--- src/rtl/wb_mean_sched.sv ---
// rtl/wb_mean_sched.sv - frame sequencer feeding the white-balance per-channel mean accumulator
module wb_mean_sched #(
    parameter int TIMEOUT  = 64,
    parameter int MAX_LOG2 = 20
) (
    input  logic       clk,
    input  logic       rst_n,
    input  logic       start_i,
    input  logic [3:0] log2_w_i,
    input  logic [3:0] log2_h_i,
    input  logic       pix_valid_i,
    input  logic [7:0] pix_value_i,
    output logic       pix_ready_o,
    output logic       acc_clr_o,
    output logic       acc_valid_o,
    output logic [1:0] acc_color_o,
    output logic [7:0] acc_value_o,
    output logic       acc_last_o,
    output logic [4:0] acc_size_o,
    input  logic       acc_finish_i,
    input  logic [7:0] r_mean_i,
    input  logic [7:0] g_mean_i,
    input  logic [7:0] b_mean_i,
    output logic [7:0] r_mean_o,
    output logic [7:0] g_mean_o,
    output logic [7:0] b_mean_o,
    output logic       done_o,
    output logic       busy_o,
    output logic       err_o
);
    localparam int CNT_W = MAX_LOG2;
    localparam int TMO_W = $clog2(TIMEOUT + 1);

    typedef enum logic [2:0] {S_IDLE, S_CLR, S_RUN, S_WAIT, S_CAP} state_t;

    state_t             state_q, state_d;
    logic [4:0]         size_q, size_d;
    logic [CNT_W-1:0]   cnt_q, cnt_d;
    logic [1:0]         plane_q, plane_d;
    logic [TMO_W-1:0]   tmo_q, tmo_d;
    logic               err_q, err_d;
    logic               av_q, av_d;
    logic [1:0]         col_q, col_d;
    logic [7:0]         val_q, val_d;
    logic               last_q, last_d;
    logic [7:0]         r_q, r_d, g_q, g_d, b_q, b_d;

    logic [4:0]         cfg_sum;
    logic               cfg_ok;
    logic               fire;
    logic [CNT_W:0]     plane_len;
    logic               plane_last;

    always_comb begin
        cfg_sum    = {1'b0, log2_w_i} + {1'b0, log2_h_i};
        cfg_ok     = (cfg_sum != 5'd0) && (cfg_sum <= 5'(MAX_LOG2));
        fire       = (state_q == S_RUN) && pix_valid_i;
        plane_len  = (CNT_W + 1)'(1) << size_q;
        plane_last = ({1'b0, cnt_q} == (plane_len - (CNT_W + 1)'(1)));
    end

    always_comb begin
        state_d = state_q;
        size_d  = size_q;
        cnt_d   = cnt_q;
        plane_d = plane_q;
        tmo_d   = tmo_q;
        err_d   = err_q;
        av_d    = fire;
        col_d   = col_q;
        val_d   = val_q;
        last_d  = fire && plane_last;
        r_d     = r_q;
        g_d     = g_q;
        b_d     = b_q;
        case (state_q)
            S_IDLE: begin
                if (start_i) begin
                    if (cfg_ok) begin
                        state_d = S_CLR;
                        size_d  = cfg_sum;
                        err_d   = 1'b0;
                    end else begin
                        err_d   = 1'b1;
                    end
                end
            end
            S_CLR: begin
                cnt_d   = '0;
                plane_d = 2'd0;
                tmo_d   = '0;
                state_d = S_RUN;
            end
            S_RUN: begin
                if (fire) begin
                    col_d = plane_q;
                    val_d = pix_value_i;
                    if (plane_last) begin
                        cnt_d   = '0;
                        plane_d = plane_q + 2'd1;
                        if (plane_q == 2'd2) begin
                            state_d = S_WAIT;
                        end
                    end else begin
                        cnt_d = cnt_q + CNT_W'(1);
                    end
                end
            end
            S_WAIT: begin
                // Finish wins over a timeout landing on the same cycle.
                if (acc_finish_i) begin
                    state_d = S_CAP;
                end else if (tmo_q == TMO_W'(TIMEOUT - 1)) begin
                    err_d   = 1'b1;
                    state_d = S_IDLE;
                end else begin
                    tmo_d = tmo_q + TMO_W'(1);
                end
            end
            S_CAP: begin
                r_d     = r_mean_i;
                g_d     = g_mean_i;
                b_d     = b_mean_i;
                state_d = S_IDLE;
            end
            default: state_d = S_IDLE;
        endcase
    end

    always_ff @(posedge clk or negedge rst_n) begin
        if (!rst_n) begin
            state_q <= S_IDLE;
            size_q  <= '0;
            cnt_q   <= '0;
            plane_q <= '0;
            tmo_q   <= '0;
            err_q   <= 1'b0;
            av_q    <= 1'b0;
            col_q   <= '0;
            val_q   <= '0;
            last_q  <= 1'b0;
            r_q     <= '0;
            g_q     <= '0;
            b_q     <= '0;
        end else begin
            state_q <= state_d;
            size_q  <= size_d;
            cnt_q   <= cnt_d;
            plane_q <= plane_d;
            tmo_q   <= tmo_d;
            err_q   <= err_d;
            av_q    <= av_d;
            col_q   <= col_d;
            val_q   <= val_d;
            last_q  <= last_d;
            r_q     <= r_d;
            g_q     <= g_d;
            b_q     <= b_d;
        end
    end

    assign pix_ready_o = (state_q == S_RUN);
    assign acc_clr_o   = (state_q == S_CLR);
    assign done_o      = (state_q == S_CAP);
    assign busy_o      = (state_q != S_IDLE);
    assign err_o       = err_q;
    assign acc_valid_o = av_q;
    assign acc_color_o = col_q;
    assign acc_value_o = val_q;
    assign acc_last_o  = last_q;
    assign acc_size_o  = size_q;
    assign r_mean_o    = r_q;
    assign g_mean_o    = g_q;
    assign b_mean_o    = b_q;
endmodule

--- config.mk ---
export PLATFORM = ihp-sg13g2
export DESIGN_NAME = wb_mean_sched
export DESIGN_NICKNAME = d
export VERILOG_FILES = /design/src/rtl/wb_mean_sched.sv
export SDC_FILE = /design/constraint.sdc
export NUM_CORES = 1
export LEC_CHECK = 0
export ABC_CLOCK_PERIOD_IN_PS = 1500
export CELL_PAD_IN_SITES_DETAIL_PLACEMENT = 1
export CELL_PAD_IN_SITES_GLOBAL_PLACEMENT = 1
export CORE_ASPECT_RATIO = 1.75
export CORE_MARGIN = 20
export CORE_UTILIZATION = 45
export DETAILED_ROUTE_END_ITERATION = 8
export DONT_BUFFER_PORTS = 1
export GPL_TIMING_DRIVEN = 0
export PLACE_DENSITY = 0.86
export SETUP_SLACK_MARGIN = 0.02
export SYNTH_ARGS = -nofsm -noshare
export SYNTH_HDL_FRONTEND = slang
export SYNTH_SLANG_ARGS = --single-unit
--- constraint.sdc ---
create_clock -name clk -period 1.5 [get_ports clk]
set_input_delay 0.225 -clock clk [delete_from_list [all_inputs] [get_ports clk]]
set_output_delay 0.225 -clock clk [all_outputs]
set_load 0.01 [all_outputs]
======== After elaboration in Yosys (flattened, before gate mapping) ========
Cells that the tools add are included.
word-level totals
  flip-flop bits (word level) ............. 74
  input port bits ......................... 45
  output and inout bits ................... 46
  logic and storage cells ................. 74
operators by class
  $add $sub $neg .......................... 5
  $lt $le $gt $ge ......................... 1
  eq/ne operators ......................... 16
  shift operators ......................... 1
  muxes and demuxes ....................... 22
  reduce and logical (&&, ||, !) cells .... 16
operators with widths
  cell                                                 count
  two-way mux 20 bit                                   2
  case mux 20 bit (2 select lines)                     1
  equality test 20 x 21 -> 1 bit                       1
  two-way mux 3 bit                                    7
  left shift 1 x 5 -> 21 bit, first input constant     1
  subtractor 21 x 1 -> 21 bit, second input constant   1
  adder 20 x 1 -> 20 bit, second input constant        1
  two-way mux 7 bit                                    2
  case mux 7 bit (2 select lines)                      1
  case mux 3 bit (4 select lines)                      1
  != test 2 bit, second input constant                 5
  AND reduction 3 bit                                  3
  adder 7 x 1 -> 7 bit, second input constant          1
  equality test 7 x 6 -> 1 bit, second input constant  1
  equality test 3 x 2 -> 1 bit, second input constant  2
  != test 2 x 1 -> 1 bit, second input constant        3
  AND reduction 6 bit                                  1
  nonzero test 2 bit                                   3
  adder 4 x 4 -> 5 bit                                 1
  <= comparator 5 bit, second input constant           1
  nonzero test 5 bit                                   1
  two-way mux 1 bit                                    4
  two-way mux 2 bit                                    2
  case mux 2 bit (2 select lines)                      1
  11 further kinds                                     14

======== Depth between registers and ports, before layout ========
Gate-level depths: netlist of run 1.
  depth after elaboration ................. 6
  gate-level depth with buffers ........... 11
  gate-level depth less buffers ........... 7

======== Worst setup path before layout of run 1 ========
OpenSTA, ideal clock, no wires.
  path type ............................... reg-to-reg
  from .................................... register size_q[1] (netlist: acc_size_o[1])
  to ...................................... register cnt_q[15]
  library setup time ...................... 0.120 ns
  arrival time ............................ 1.465 ns
  required time ........................... 1.380 ns
  path slack .............................. -0.085 ns
  stages on the path, launching flop included .. 11
  buffers on the path ..................... 3
  period minus slack after synthesis ...... 1.585 ns
  path through ............................ dfrbpq_1 > buf_8 > or4_1 > a21o_1 > a221oi_1 > and4_1 > nand4_1 > a21oi_2 > buf_8 > buf_16 > nor2_2
between the ends
  cells in the longest elaborated chain, start to end .. 6
ends and longest elaborated chain
  what                              line  RTL
  from (decl)                       37    logic [4:0] size_q, size_d;
  from (signal assigned)            147   size_q <= size_d;
  left shift 1 x 5 -> 21 bit        58    plane_len = (CNT_W + 1)'(1) << size_q;
  subtractor 21 x 1 -> 21 bit       59    plane_last = ({1'b0, cnt_q} == (plane_len - (CNT_W + 1)'(1)));
  equality test 20 x 21 -> 1 bit    59
  two-way mux 20 bit                98    if (plane_last) begin
  two-way mux 20 bit                95    if (fire) begin
  case mux 20 bit (2 select lines)  76    case (state_q)
  to (signal assigned)              148   cnt_q <= cnt_d;
  to (decl)                         38    logic [CNT_W-1:0] cnt_q, cnt_d;
No other way between the ends. The select of a mux whose other input is x is not followed.
A chain may end at the register's enable or synchronous reset.

======== Worst setup path in the final report of run 1 ========
  from .................................... register size_q[4] (netlist: acc_size_o[4])
  to ...................................... register state_q[0]
between the ends
  cells in the longest elaborated chain, start to end .. 5
ends and longest elaborated chain
  what                                     line  RTL
  left shift 1 x 5 -> 21 bit               58
  subtractor 21 x 1 -> 21 bit              59
  equality test 20 x 21 -> 1 bit           59
  != test 2 x 1 -> 1 bit (no source line)  n/a
  AND reduction 6 bit (no source line)     n/a
  to (signal assigned)                     146   state_q <= state_d;
  to (decl)                                36    state_t state_q, state_d;
No other way between the ends.

==> results.py, run 1 <==
metrics = {
    "routing": {
        "drtPass1Iterations": 4,
        "routed_wl_um": 20080,
        "post-route-drc-count": 0,
        "antenna_left": 0,
        "vias": 3745,
        "via_per_inst": 7.314,
        "avgRoutedWirePerCell_um": 39.22,
        "drtIter0Drc": 325,
    },
    "synth": {
        "synth-seq-cells": 74,
        "synth-compound-area-share": 0.08996,
        "syn_avg_cell_area_um2": 17.45,
        "synth_simple_gate_area_frac": 0.2049,
        "ys_warn_count": 1,
        "ys_types": 33,
        "syn_nets": 476,
        "synthCells": 431,
        "synth_comb_area_leader": "simple AND/OR/NAND/NOR gates",
        "syn_area_um2": 7519,
        "synthMuxAreaShare": 0.09412,
        "synth_xor_area_frac": 0.05406,
        "synth_seq_area_share": 0.4822,
    },
    "sta": {
        "worst_slew_pin_slew_ps": 310.5,
        "hold_viol": 0,
        "period_needed_ps": 1905,
        "finalClockSkew_ps": 12.09,
        "hold_slack_ps": 33.83,
        "slew_headroom": 0.8762,
        "finalCritPeriodShare": 1.270,
        "setup_slack_ps": -404.9,
        "setup_viol_count_final": 24,
        "setup_tns_ps": -8603,
        "clock.fmax_mhz": 525.0,
        "drv_fanout": 1,
        "final_max_slew_viol_count": 0,
        "grt_setup_unrepaired": "true",
    },
    "setup_path": {
        "worstPathMaxFanout": 8,
        "startpoint_type": "register",
        "r2r_slack_ps": -400,
        "crit_arrival_ps": 2070,
        "critPathCaptureType": "register",
        "path_class": "register to register",
        "required_ps": 1670,
    },
    "min_path": {
        "hold_class": "primary input to asynchronous set/reset pin",
    },
    "global_routing": {
        "grt_max_degree": 75,
        "grt_pass1_wl_um": 28350,
        "grt_use_total": 0.09079,
        "grt_overflow": 0,
        "grt_pass1_vias": 3579,
        "antenna_found_initial": 0,
    },
    "floorplanning": {
        "fp.dieH_um": 211.0,
        "chipWidth_um": 137.7,
        "taps": 0,
        "coreArea_um2": 16210,
        "io-pin-count": 91,
        "fp-row-count": 44,
        "die-area_um2": 29060,
        "start_util": 0.4639,
    },
    "finish": {
        "antennaDiodeCount": 0,
        "nets": 545,
        "syn2layout_area_growth_pct": 24.20,
        "drive_above_1_share": 0.1797,
        "final_cells": 512,
    },
    "status": {
        "violations": "fanout limit, setup timing",
        "status": "complete, but fails checks",
    },
    "cts": {
        "cts_tree": "built",
        "cts.path.max_buffers": 2,
        "cts_buffers": 17,
        "cts_root_buf": "buf_8",
        "clk_pin_slew_worst_paths_ps": 30,
        "clk_latency_ps": 300,
        "cts_max_level": 4,
        "clock_sinks": 74,
    },
    "power_and_ir_drop": {
        "powerDensity_nw_per_um2": 600.9,
        "ir_worst_vdd_uv": 21170,
        "p_leak_nw": 451.7,
    },
    "place": {
        "dp_cells": 447,
        "gp_congestion": 0.6002,
        "dp_hpwl_um": 12240,
        "port_buffers": 0,
    },
    "run": {
        "drv_cap": 0,
    },
}
==> metal layers <==
layer / wire length, µm / GRT usage / up-vias
Metal5: 0 / 0 / -
Metal4: 2108 / 0.01674 / 0
Metal3: 6978 / 0.1088 / 224
Metal2: 11000 / 0.2597 / 1823
Metal1: - / - / 1698
==> registers in the layout, summed over array words and instances, names as in the netlist <==
signal,count
cnt_q,20
acc_valid_o,1
b_mean_o,8
g_mean_o,8
tmo_q,7
acc_size_o,5
plane_q,2
acc_last_o,1
err_o,1
r_mean_o,8
acc_value_o,8
state_q,3
acc_color_o,2
==> synthesized netlist by cell type <==
master	count	area [µm²]
or2_1	6	54.43
nor4_2	1	21.77
buf_4	6	87.09
buf_1	22	159.7
nand2b_1	11	99.79
nor3_1	15	136.1
dfrbpq_1	74	3625
or3_1	2	25.40
a21oi_1	16	145.2
nor2_1	32	232.2
nor2b_1	10	90.72
a22oi_1	10	108.5
mux2_1	39	707.6
buf_8	3	70.76
nand4_1	9	97.98
buf_2	2	18.14
xor2_1	7	101.6
nand3_1	13	117.9
and2_1	11	99.79
inv_1	25	136.1
buf_16	2	90.72
a21oi_2	1	14.52
a221oi_1	4	58.06
a21o_1	9	114.3
or4_1	5	72.58
nor2_2	10	108.9
o21ai_1	26	235.9
and3_1	5	63.50
xnor2_1	21	304.8
nand3b_1	4	50.80
nand2_1	21	152.4
and4_1	5	72.58
nor4_1	4	43.55
==> power breakdown <==
| part | switching (mW) | internal [mW] | total (mW) |
|---|---|---|---|
| clock | 0.739 | 1.67 | 2.41 |
| sequential | 0.0624 | 2.78 | 2.85 |
| combinational | 0.208 | 0.151 | 0.359 |
==> worst paths after layout <==
| check | from | to | depth (start not counted) |
|---|---|---|---|
| min in group clk | r_mean_i[7] | r_mean_o[7]$_DFFE_PN0P_ | 1 |
| max in group asynchronous | rst_n | acc_color_o[0]$_DFFE_PN0P_ | 0 |
| setup / recovery | acc_size_o[4]$_DFFE_PN0P_ | state_q[0]$_DFFE_PN0P_ | 11 |
| hold / removal | rst_n | acc_size_o[4]$_DFFE_PN0P_ | 0 |
| setup reg to reg | acc_size_o[4]$_DFFE_PN0P_ | state_q[0]$_DFFE_PN0P_ | 11 |
| hold reg to reg | tmo_q[6]$_DFFE_PN0P_ | tmo_q[6]$_DFFE_PN0P_ | 1 |
==> logic make-up after synthesis <==
logic type,Yosys count
DFF,74
and+or+nand+nor,164
xor gates and xnor gates,28
muxes,39
AOI/OAI and AO/OA,66
buffers and inverters,60
==> worst max-delay path, stage by stage (launching register included) <==
cell and delay [ps]:
dfrbpq_2 220, buf_4 100, buf_2 120, nor3_1 270
a22oi_1 180, a22oi_1 220, nand4_1 150, buf_2 120
buf_1 80, buf_8 80, or4_1 160, nand3_1 70
==> repair_timing <==
action                                  in CTS  in global routing
hold endpoints to repair                     0                  1
endpoints found under the setup margin      44                 45
hold buffers                                 0                  1
setup buffers                               27                 13
pin swaps                                   22                 21
gates resized for setup                     62                 19
==> layout make-up <==
class | count | area, µm²
fillers | 1020 | 6868
flip-flops and latches | 74 | 3636
multi-input cells | 297 | 3393
plain buffers | 34 | 526.2
repair buffers | 51 | 805.6
clock buffers | 25 | 807.4
clock inverters | 6 | 32.66
inverters | 25 | 137.9
==> layout by cell type, fill, tap and decap left out, drive strengths merged, types with 11 or more instances in the layout <==
cell type	instances
nand2b	11
nor3	15
o21ai	26
mux2	39
nand2	21
inv	31
xnor2	21
buf	109
a21oi	17
dfrbpq	74
nor2	42
and2	11
nand3	13
==> metrics by stage <==
step | setup slack [ps] | utilization | total power [mW] | area (µm²)
floorplan | -31.82 | - | 3.091 | 7523
global placement | -366.3 | 0.4642 | 3.150 | 7523
detailed placement | -1265 | 0.4713 | 3.174 | 7639
CTS | -305.1 | 0.5622 | 5.586 | 9112
global route | -509.0 | 0.5762 | 5.757 | 9339
finish | -404.9 | 0.5762 | 5.612 | 9339
Note: power is estimated with default switching activity, not from simulation.
==> run 2: changes to the inputs <==
--- a/config.mk
+++ b/config.mk
@@ -5,7 +5,7 @@
 export SDC_FILE = /design/constraint.sdc
 export NUM_CORES = 1
 export LEC_CHECK = 0
-export ABC_CLOCK_PERIOD_IN_PS = 1500
+export ABC_CLOCK_PERIOD_IN_PS = 1560
 export CELL_PAD_IN_SITES_DETAIL_PLACEMENT = 1
 export CELL_PAD_IN_SITES_GLOBAL_PLACEMENT = 1
 export CORE_ASPECT_RATIO = 1.75
@@ -16,6 +16,7 @@
 export GPL_TIMING_DRIVEN = 0
 export PLACE_DENSITY = 0.86
 export SETUP_SLACK_MARGIN = 0.02
+export SLEW_MARGIN = 30
 export SYNTH_ARGS = -nofsm -noshare
 export SYNTH_HDL_FRONTEND = slang
 export SYNTH_SLANG_ARGS = --single-unit
==> constraint.sdc (replaced) <==
create_clock -name clk -period 1.56 [get_ports clk]
set_input_delay 0.234 -clock clk [delete_from_list [all_inputs] [get_ports clk]]
set_output_delay 0.234 -clock clk [all_outputs]
set_load 0.01 [all_outputs]
==> run 2 against run 1 <==
  * The run still ends with fanout limit, setup timing unresolved
  * Cell count shrank 0.59%
  * Flip-flop and latch count unchanged
  * Worst setup slack improved by 66 ps
  * Power decreased by 4.1%
  * Sequential power shrank 4%
  * Cell area down 0.54%
  * First-iteration DRC count is 8.6% lower
  * Core utilization decreased by 0.31 points
  * Largest power group unchanged
==> results.py, run 2 (synthesis results as in run 1) <==
metrics = {
    "setup_path": {
        "critPathCaptureType": "register",
        "crit_arrival_ps": 2070,
        "worstPathMaxFanout": 8,
        "path_delay_family": "buffers and inverters",
        "crit_buf_inv": 9,
        "critPathMostFrequentCell": "buf_8",
        "path_class": "register to register",
        "crit_chain": "buf_8 -> buf_8 -> buf_8 -> buf_8 -> nor2_1 -> a21o_1 -> and4_1 -> and4_1 -> nand4_1 -> buf_1 -> a21oi_2 -> buf_8 -> buf_16 -> buf_16 -> buf_16 -> nor2_2",
        "required_ps": 1730,
        "cp_slowest_cell": "dfrbpq_2",
        "startpoint_type": "register",
        "critical_path.max_stage_delay_ps": 210,
    },
    "min_path": {
        "hold_class": "primary input to register",
    },
    "power_and_ir_drop": {
        "p_leak_nw": 465.6,
        "total_power_mw": 5.384,
        "p_comb_frac": 0.064,
        "power.share.clock": 0.428,
        "ir_worst_vdd_uv": 5225,
        "power.switching_mw": 0.9499,
        "powerDensity_nw_per_um2": 579.6,
        "p_int_mw": 4.433,
        "p_seq_frac": 0.508,
        "swShare": 0.1764,
    },
    "finish": {
        "final_cells": 509,
        "layout_commonest_cell": "dfrbpq_1",
        "top_register": "cnt_q",
        "nets": 541,
        "fillers": 971,
        "multi_input_area_um2": 3384,
        "seq_area_um2": 3636,
        "largest_register_ffs": 20,
        "drive_above_1_share": 0.1709,
        "syn2layout_area_growth_pct": 23.53,
        "final_cell_mix": "dfrbpq_1 (68), buf_1 (51), mux2_1 (39)",
        "antennaDiodeCount": 0,
    },
    "floorplanning": {
        "io-pin-count": 91,
        "die-area_um2": 29060,
        "start_util": 0.4639,
        "chipWidth_um": 137.7,
        "fp-row-count": 44,
        "fp.dieH_um": 211.0,
        "taps": 0,
        "coreArea_um2": 16210,
    },
    "sta": {
        "setup_tns_ps": -6655,
        "period_needed_ps": 1899,
        "setup_viol_count_final": 24,
        "setup_slack_ps": -338.8,
        "worst_slew_pin_slew_ps": 278.2,
        "drv_fanout": 1,
        "clock.fmax_mhz": 526.6,
        "finalCritPeriodShare": 1.217,
        "finalClockSkew_ps": 12.05,
        "final_max_slew_viol_count": 0,
        "grt_setup_unrepaired": "true",
        "hold_viol": 0,
        "slew_headroom": 0.8890,
    },
    "global_routing": {
        "grt_overflow": 0,
        "grt_max_degree": 75,
        "grt_use_total": 0.08595,
        "antenna_found_initial": 0,
        "grt_pass1_wl_um": 27320,
        "grt_pass1_vias": 3398,
    },
    "routing": {
        "post-route-drc-count": 0,
        "drtPass1Iterations": 5,
        "vias": 3606,
        "routed_wl_um": 18290,
        "via_per_inst": 7.084,
        "avgRoutedWirePerCell_um": 35.94,
        "antenna_left": 0,
        "drtIter0Drc": 297,
    },
    "place": {
        "port_buffers": 0,
        "dp_cells": 447,
        "gp_congestion": 0.6103,
        "dp_hpwl_um": 12150,
        "preCtsSetupSlack_ps": -1198,
    },
    "cts": {
        "cts_max_level": 4,
        "cts_tree": "built",
        "cts_root_buf": "buf_8",
        "clock_sinks": 74,
        "cts_buffers": 17,
        "clk_latency_ps": 300,
        "cts.path.max_buffers": 2,
        "clk_pin_slew_worst_paths_ps": 30,
        "postCtsHoldBufs": 0,
    },
    "run": {
        "drv_cap": 0,
    },
    "status": {
        "violations": "fanout limit, setup timing",
        "status": "complete, but fails checks",
    },
}
==> run 2: cell count changes in the layout (fill, tap and decap cells not counted), sizes merged <==
| cell | change |
|---|---|
| dlygate4sd3 | -1 |
| buf | -2 |
==> run 2: power by group through the flow <==
stage          clock network, mW  logic, mW  registers, mW
2_1_floorplan                  0      0.238           2.73
3_3_place_gp                   0      0.278           2.75
6_report                    2.31      0.344           2.73
4_1_cts                     2.30      0.314           2.73
3_5_place_dp                   0      0.297           2.75
5_1_grt                     2.40      0.376           2.74
==> run 2: final cells by class <==
class                           instances  share of cell area
Buffer                                 34             0.05646
Clock buffer                           26             0.08771
Clock inverter                          6            0.003516
Inverter                               25             0.01485
Multi-Input combinational cell        297              0.3643
Sequential cell                        74              0.3915
Timing Repair Buffer                   47             0.08166
==> run 2: layer usage <==
metal,wire length (µm),vias to the layer above,global-route usage
Metal2,10130,1744,0.2504
Metal4,1333,2,0.005954
Metal5,1,-,0
Metal3,6829,177,0.1070
Metal1,-,1683,-
==> run 2: worst paths after layout <==
path | from | endpoint | slack [ps] | cells after the start
max | acc_size_o[2]$_DFFE_PN0P_ | cnt_q[17]$_DFFE_PN0P_ | -340 | 16
min | acc_finish_i | state_q[2]$_DFFE_PN0P_ | 30 | 1
max reg2reg | acc_size_o[2]$_DFFE_PN0P_ | cnt_q[17]$_DFFE_PN0P_ | -340 | 16
min reg2reg | tmo_q[6]$_DFFE_PN0P_ | tmo_q[6]$_DFFE_PN0P_ | 300 | 1
max in group asynchronous | rst_n | state_q[1]$_DFFE_PN0P_ | 1460 | 0
min in group asynchronous | rst_n | cnt_q[8]$_DFFE_PN0P_ | 50 | 0
==> run 2: repair_timing <==
item / in CTS / in global routing
setup endpoints to repair: 30 / 52
setup buffers: 37 / 12
pin swaps: 23 / 14
hold endpoints to repair: 0 / 0
resized for setup: 57 / 20
==> run 2: through the flow <==
step | util | area, µm² | hold slack (ps)
floorplan | - | 7521 | 272.8
global placement | 0.4641 | 7521 | 287.5
detailed placement | 0.4712 | 7637 | 291.2
CTS | 0.5627 | 9119 | 21.55
global route | 0.5731 | 9288 | -8.295
finish | 0.5731 | 9288 | 28.92
==> run 3: changes to the inputs <==
--- a/config.mk
+++ b/config.mk
@@ -8,7 +8,7 @@
 export ABC_CLOCK_PERIOD_IN_PS = 1560
 export CELL_PAD_IN_SITES_DETAIL_PLACEMENT = 1
 export CELL_PAD_IN_SITES_GLOBAL_PLACEMENT = 1
-export CORE_ASPECT_RATIO = 1.75
+export CORE_ASPECT_RATIO = 0.9
 export CORE_MARGIN = 20
 export CORE_UTILIZATION = 45
 export DETAILED_ROUTE_END_ITERATION = 8
==> run 3 against run 2 <==
  * The flow still finishes with violations (fanout limit, setup timing)
  * First-iteration DRC count fell by 0.34%
  * Flip-flop and latch count did not move
  * Sequential power barely moved
  * Sequential share of layout area rose by 2.8 points
  * Core utilization fell by 2.9 points
  * Die area fell by 1.3%
==> results.py, run 3 (synthesis results as in run 1) <==
metrics = {
    "setup_path": {
        "cp_slowest_cell": "and4_2",
        "critPathMostFrequentCell": "buf_16",
        "crit_arrival_ps": 2030,
        "crit_chain": "buf_8 -> buf_16 -> or4_1 -> a21o_1 -> a221oi_1 -> and4_2 -> nand4_1 -> buf_2 -> a21oi_2 -> buf_8 -> buf_16 -> buf_16 -> nor2_2",
        "startpoint_type": "register",
        "path_delay_family": "simple AND/OR/NAND/NOR gates",
        "path_class": "register to register",
        "critical_path.max_stage_delay_ps": 230,
        "required_ps": 1770,
        "worstPathMaxFanout": 8,
        "crit_buf_inv": 6,
        "critPathCaptureType": "register",
    },
    "finish": {
        "final_cells": 500,
        "layout_commonest_cell": "dfrbpq_1",
        "top_register": "cnt_q",
        "fillers": 1016,
        "largest_register_ffs": 20,
        "syn2layout_area_growth_pct": 15.23,
        "drive_above_1_share": 0.1520,
        "nets": 532,
        "final_cell_mix": "dfrbpq_1 (69), buf_1 (44), mux2_1 (39)",
        "antennaDiodeCount": 0,
        "fin_util": 0.5443,
    },
    "run": {
        "drv_cap": 0,
    },
    "cts": {
        "cts_buffers": 17,
        "clock_sinks": 74,
        "clk_pin_slew_worst_paths_ps": 40,
        "cts_max_level": 4,
        "clk_latency_ps": 330,
        "cts_tree": "built",
        "cts.path.max_buffers": 2,
        "cts_root_buf": "buf_4",
    },
    "global_routing": {
        "grt_use_total": 0.07759,
        "grt_pass1_vias": 3475,
        "antenna_found_initial": 0,
        "grt_pass1_wl_um": 25120,
        "grt_overflow": 0,
        "grt_max_degree": 75,
    },
    "floorplanning": {
        "io-pin-count": 91,
        "chipWidth_um": 176.3,
        "die-area_um2": 28660,
        "coreArea_um2": 15920,
        "taps": 0,
        "fp.dieH_um": 162.6,
        "fp-row-count": 31,
        "start_util": 0.4724,
    },
    "sta": {
        "slew_headroom": 0.8901,
        "setup_viol_count_final": 24,
        "final_max_slew_viol_count": 0,
        "clock.fmax_mhz": 551.2,
        "grt_setup_unrepaired": "true",
        "hold_viol": 0,
        "setup_slack_ps": -254.3,
        "worst_slew_pin_slew_ps": 275.5,
        "drv_fanout": 1,
        "finalCritPeriodShare": 1.163,
        "finalClockSkew_ps": 7.902,
        "period_needed_ps": 1814,
    },
    "power_and_ir_drop": {
        "ir_worst_vdd_uv": 5356,
        "p_leak_nw": 464.9,
        "powerDensity_nw_per_um2": 512.8,
    },
    "routing": {
        "avgRoutedWirePerCell_um": 33.68,
        "via_per_inst": 6.678,
        "post-route-drc-count": 0,
        "drtPass1Iterations": 4,
        "antenna_left": 0,
        "routed_wl_um": 16840,
        "vias": 3339,
        "drtIter0Drc": 296,
    },
    "place": {
        "dp_cells": 447,
        "dp_hpwl_um": 11970,
        "preCtsSetupSlack_ps": -1153,
        "port_buffers": 0,
        "gp_congestion": 0.5499,
    },
    "min_path": {
        "hold_class": "primary input to asynchronous set/reset pin",
    },
    "status": {
        "violations": "fanout limit, setup timing",
        "status": "complete, but fails checks",
    },
}
-- run 3: final timing paths --
path / endpoint / slack, ps / startpoint / cells after the start
worst max-delay path: cnt_q[10]$_DFFE_PN0P_ / -250 / acc_size_o[2]$_DFFE_PN0P_ / 13
worst min-delay path: cnt_q[13]$_DFFE_PN0P_ / 10 / rst_n / 0
worst max register to register: cnt_q[10]$_DFFE_PN0P_ / -250 / acc_size_o[2]$_DFFE_PN0P_ / 13
worst min register to register: tmo_q[6]$_DFFE_PN0P_ / 300 / tmo_q[6]$_DFFE_PN0P_ / 1
max in group asynchronous: g_mean_o[4]$_DFFE_PN0P_ / 1500 / rst_n / 0
min in group clk: r_mean_o[0]$_DFFE_PN0P_ / 30 / r_mean_i[0] / 1
-- run 3: power by group --
part	internal (mW)	switching, mW
combinational	0.136	0.178
clock	0.848	0.547
sequential	2.67	0.0601
-- run 3: timing repair --
item	4_1_cts	5_1_grt
resized for setup	52	12
gates cloned	0	0
endpoints found under the setup margin	32	34
hold endpoints to repair	1	2
hold buffers	1	2
pin swaps	16	15
setup buffers	10	11
-- run 3: area by class of cell --
| type | count | area [µm²] | share of cell area |
|---|---|---|---|
| Clock buffer | 26 | 457.2 | 0.05277 |
| Clock inverter | 6 | 32.66 | 0.003770 |
| Sequential cell | 74 | 3634 | 0.4195 |
| Buffer | 34 | 473.6 | 0.05466 |
| Inverter | 25 | 141.5 | 0.01634 |
| Timing Repair Buffer | 38 | 564.3 | 0.06513 |
| Multi-Input combinational cell | 297 | 3360 | 0.3879 |
-- run 3: metrics by stage --
step                      setup TNS, ps  hold slack, ps  total power, mW  instance area [µm²]
after floorplan                       0           272.8            2.972                 7521
after global placement            -4224           284.7            3.030                 7521
after detailed placement         -20340           297.2            3.056                 7637
after CTS                         -4617           13.43            4.455                 8477
after global routing              -7807           1.386            4.580                 8664
final                             -5052           9.803            4.443                 8664
-- run 3: metal layers --
layer,GRT usage,wire length (µm)
Metal3,0.1202,7205
Metal4,0.002080,477
Metal2,0.1978,9156
Metal5,0,0
-- run 3: worst register-to-register path: cells and delay by family, from the launching register on --
kind | cells | stage delay [ps]
DFF | 1 | 210
buffers and inverters | 6 | 530
and+or+nand+nor | 4 | 600
AOI/OAI and AO/OA | 3 | 360
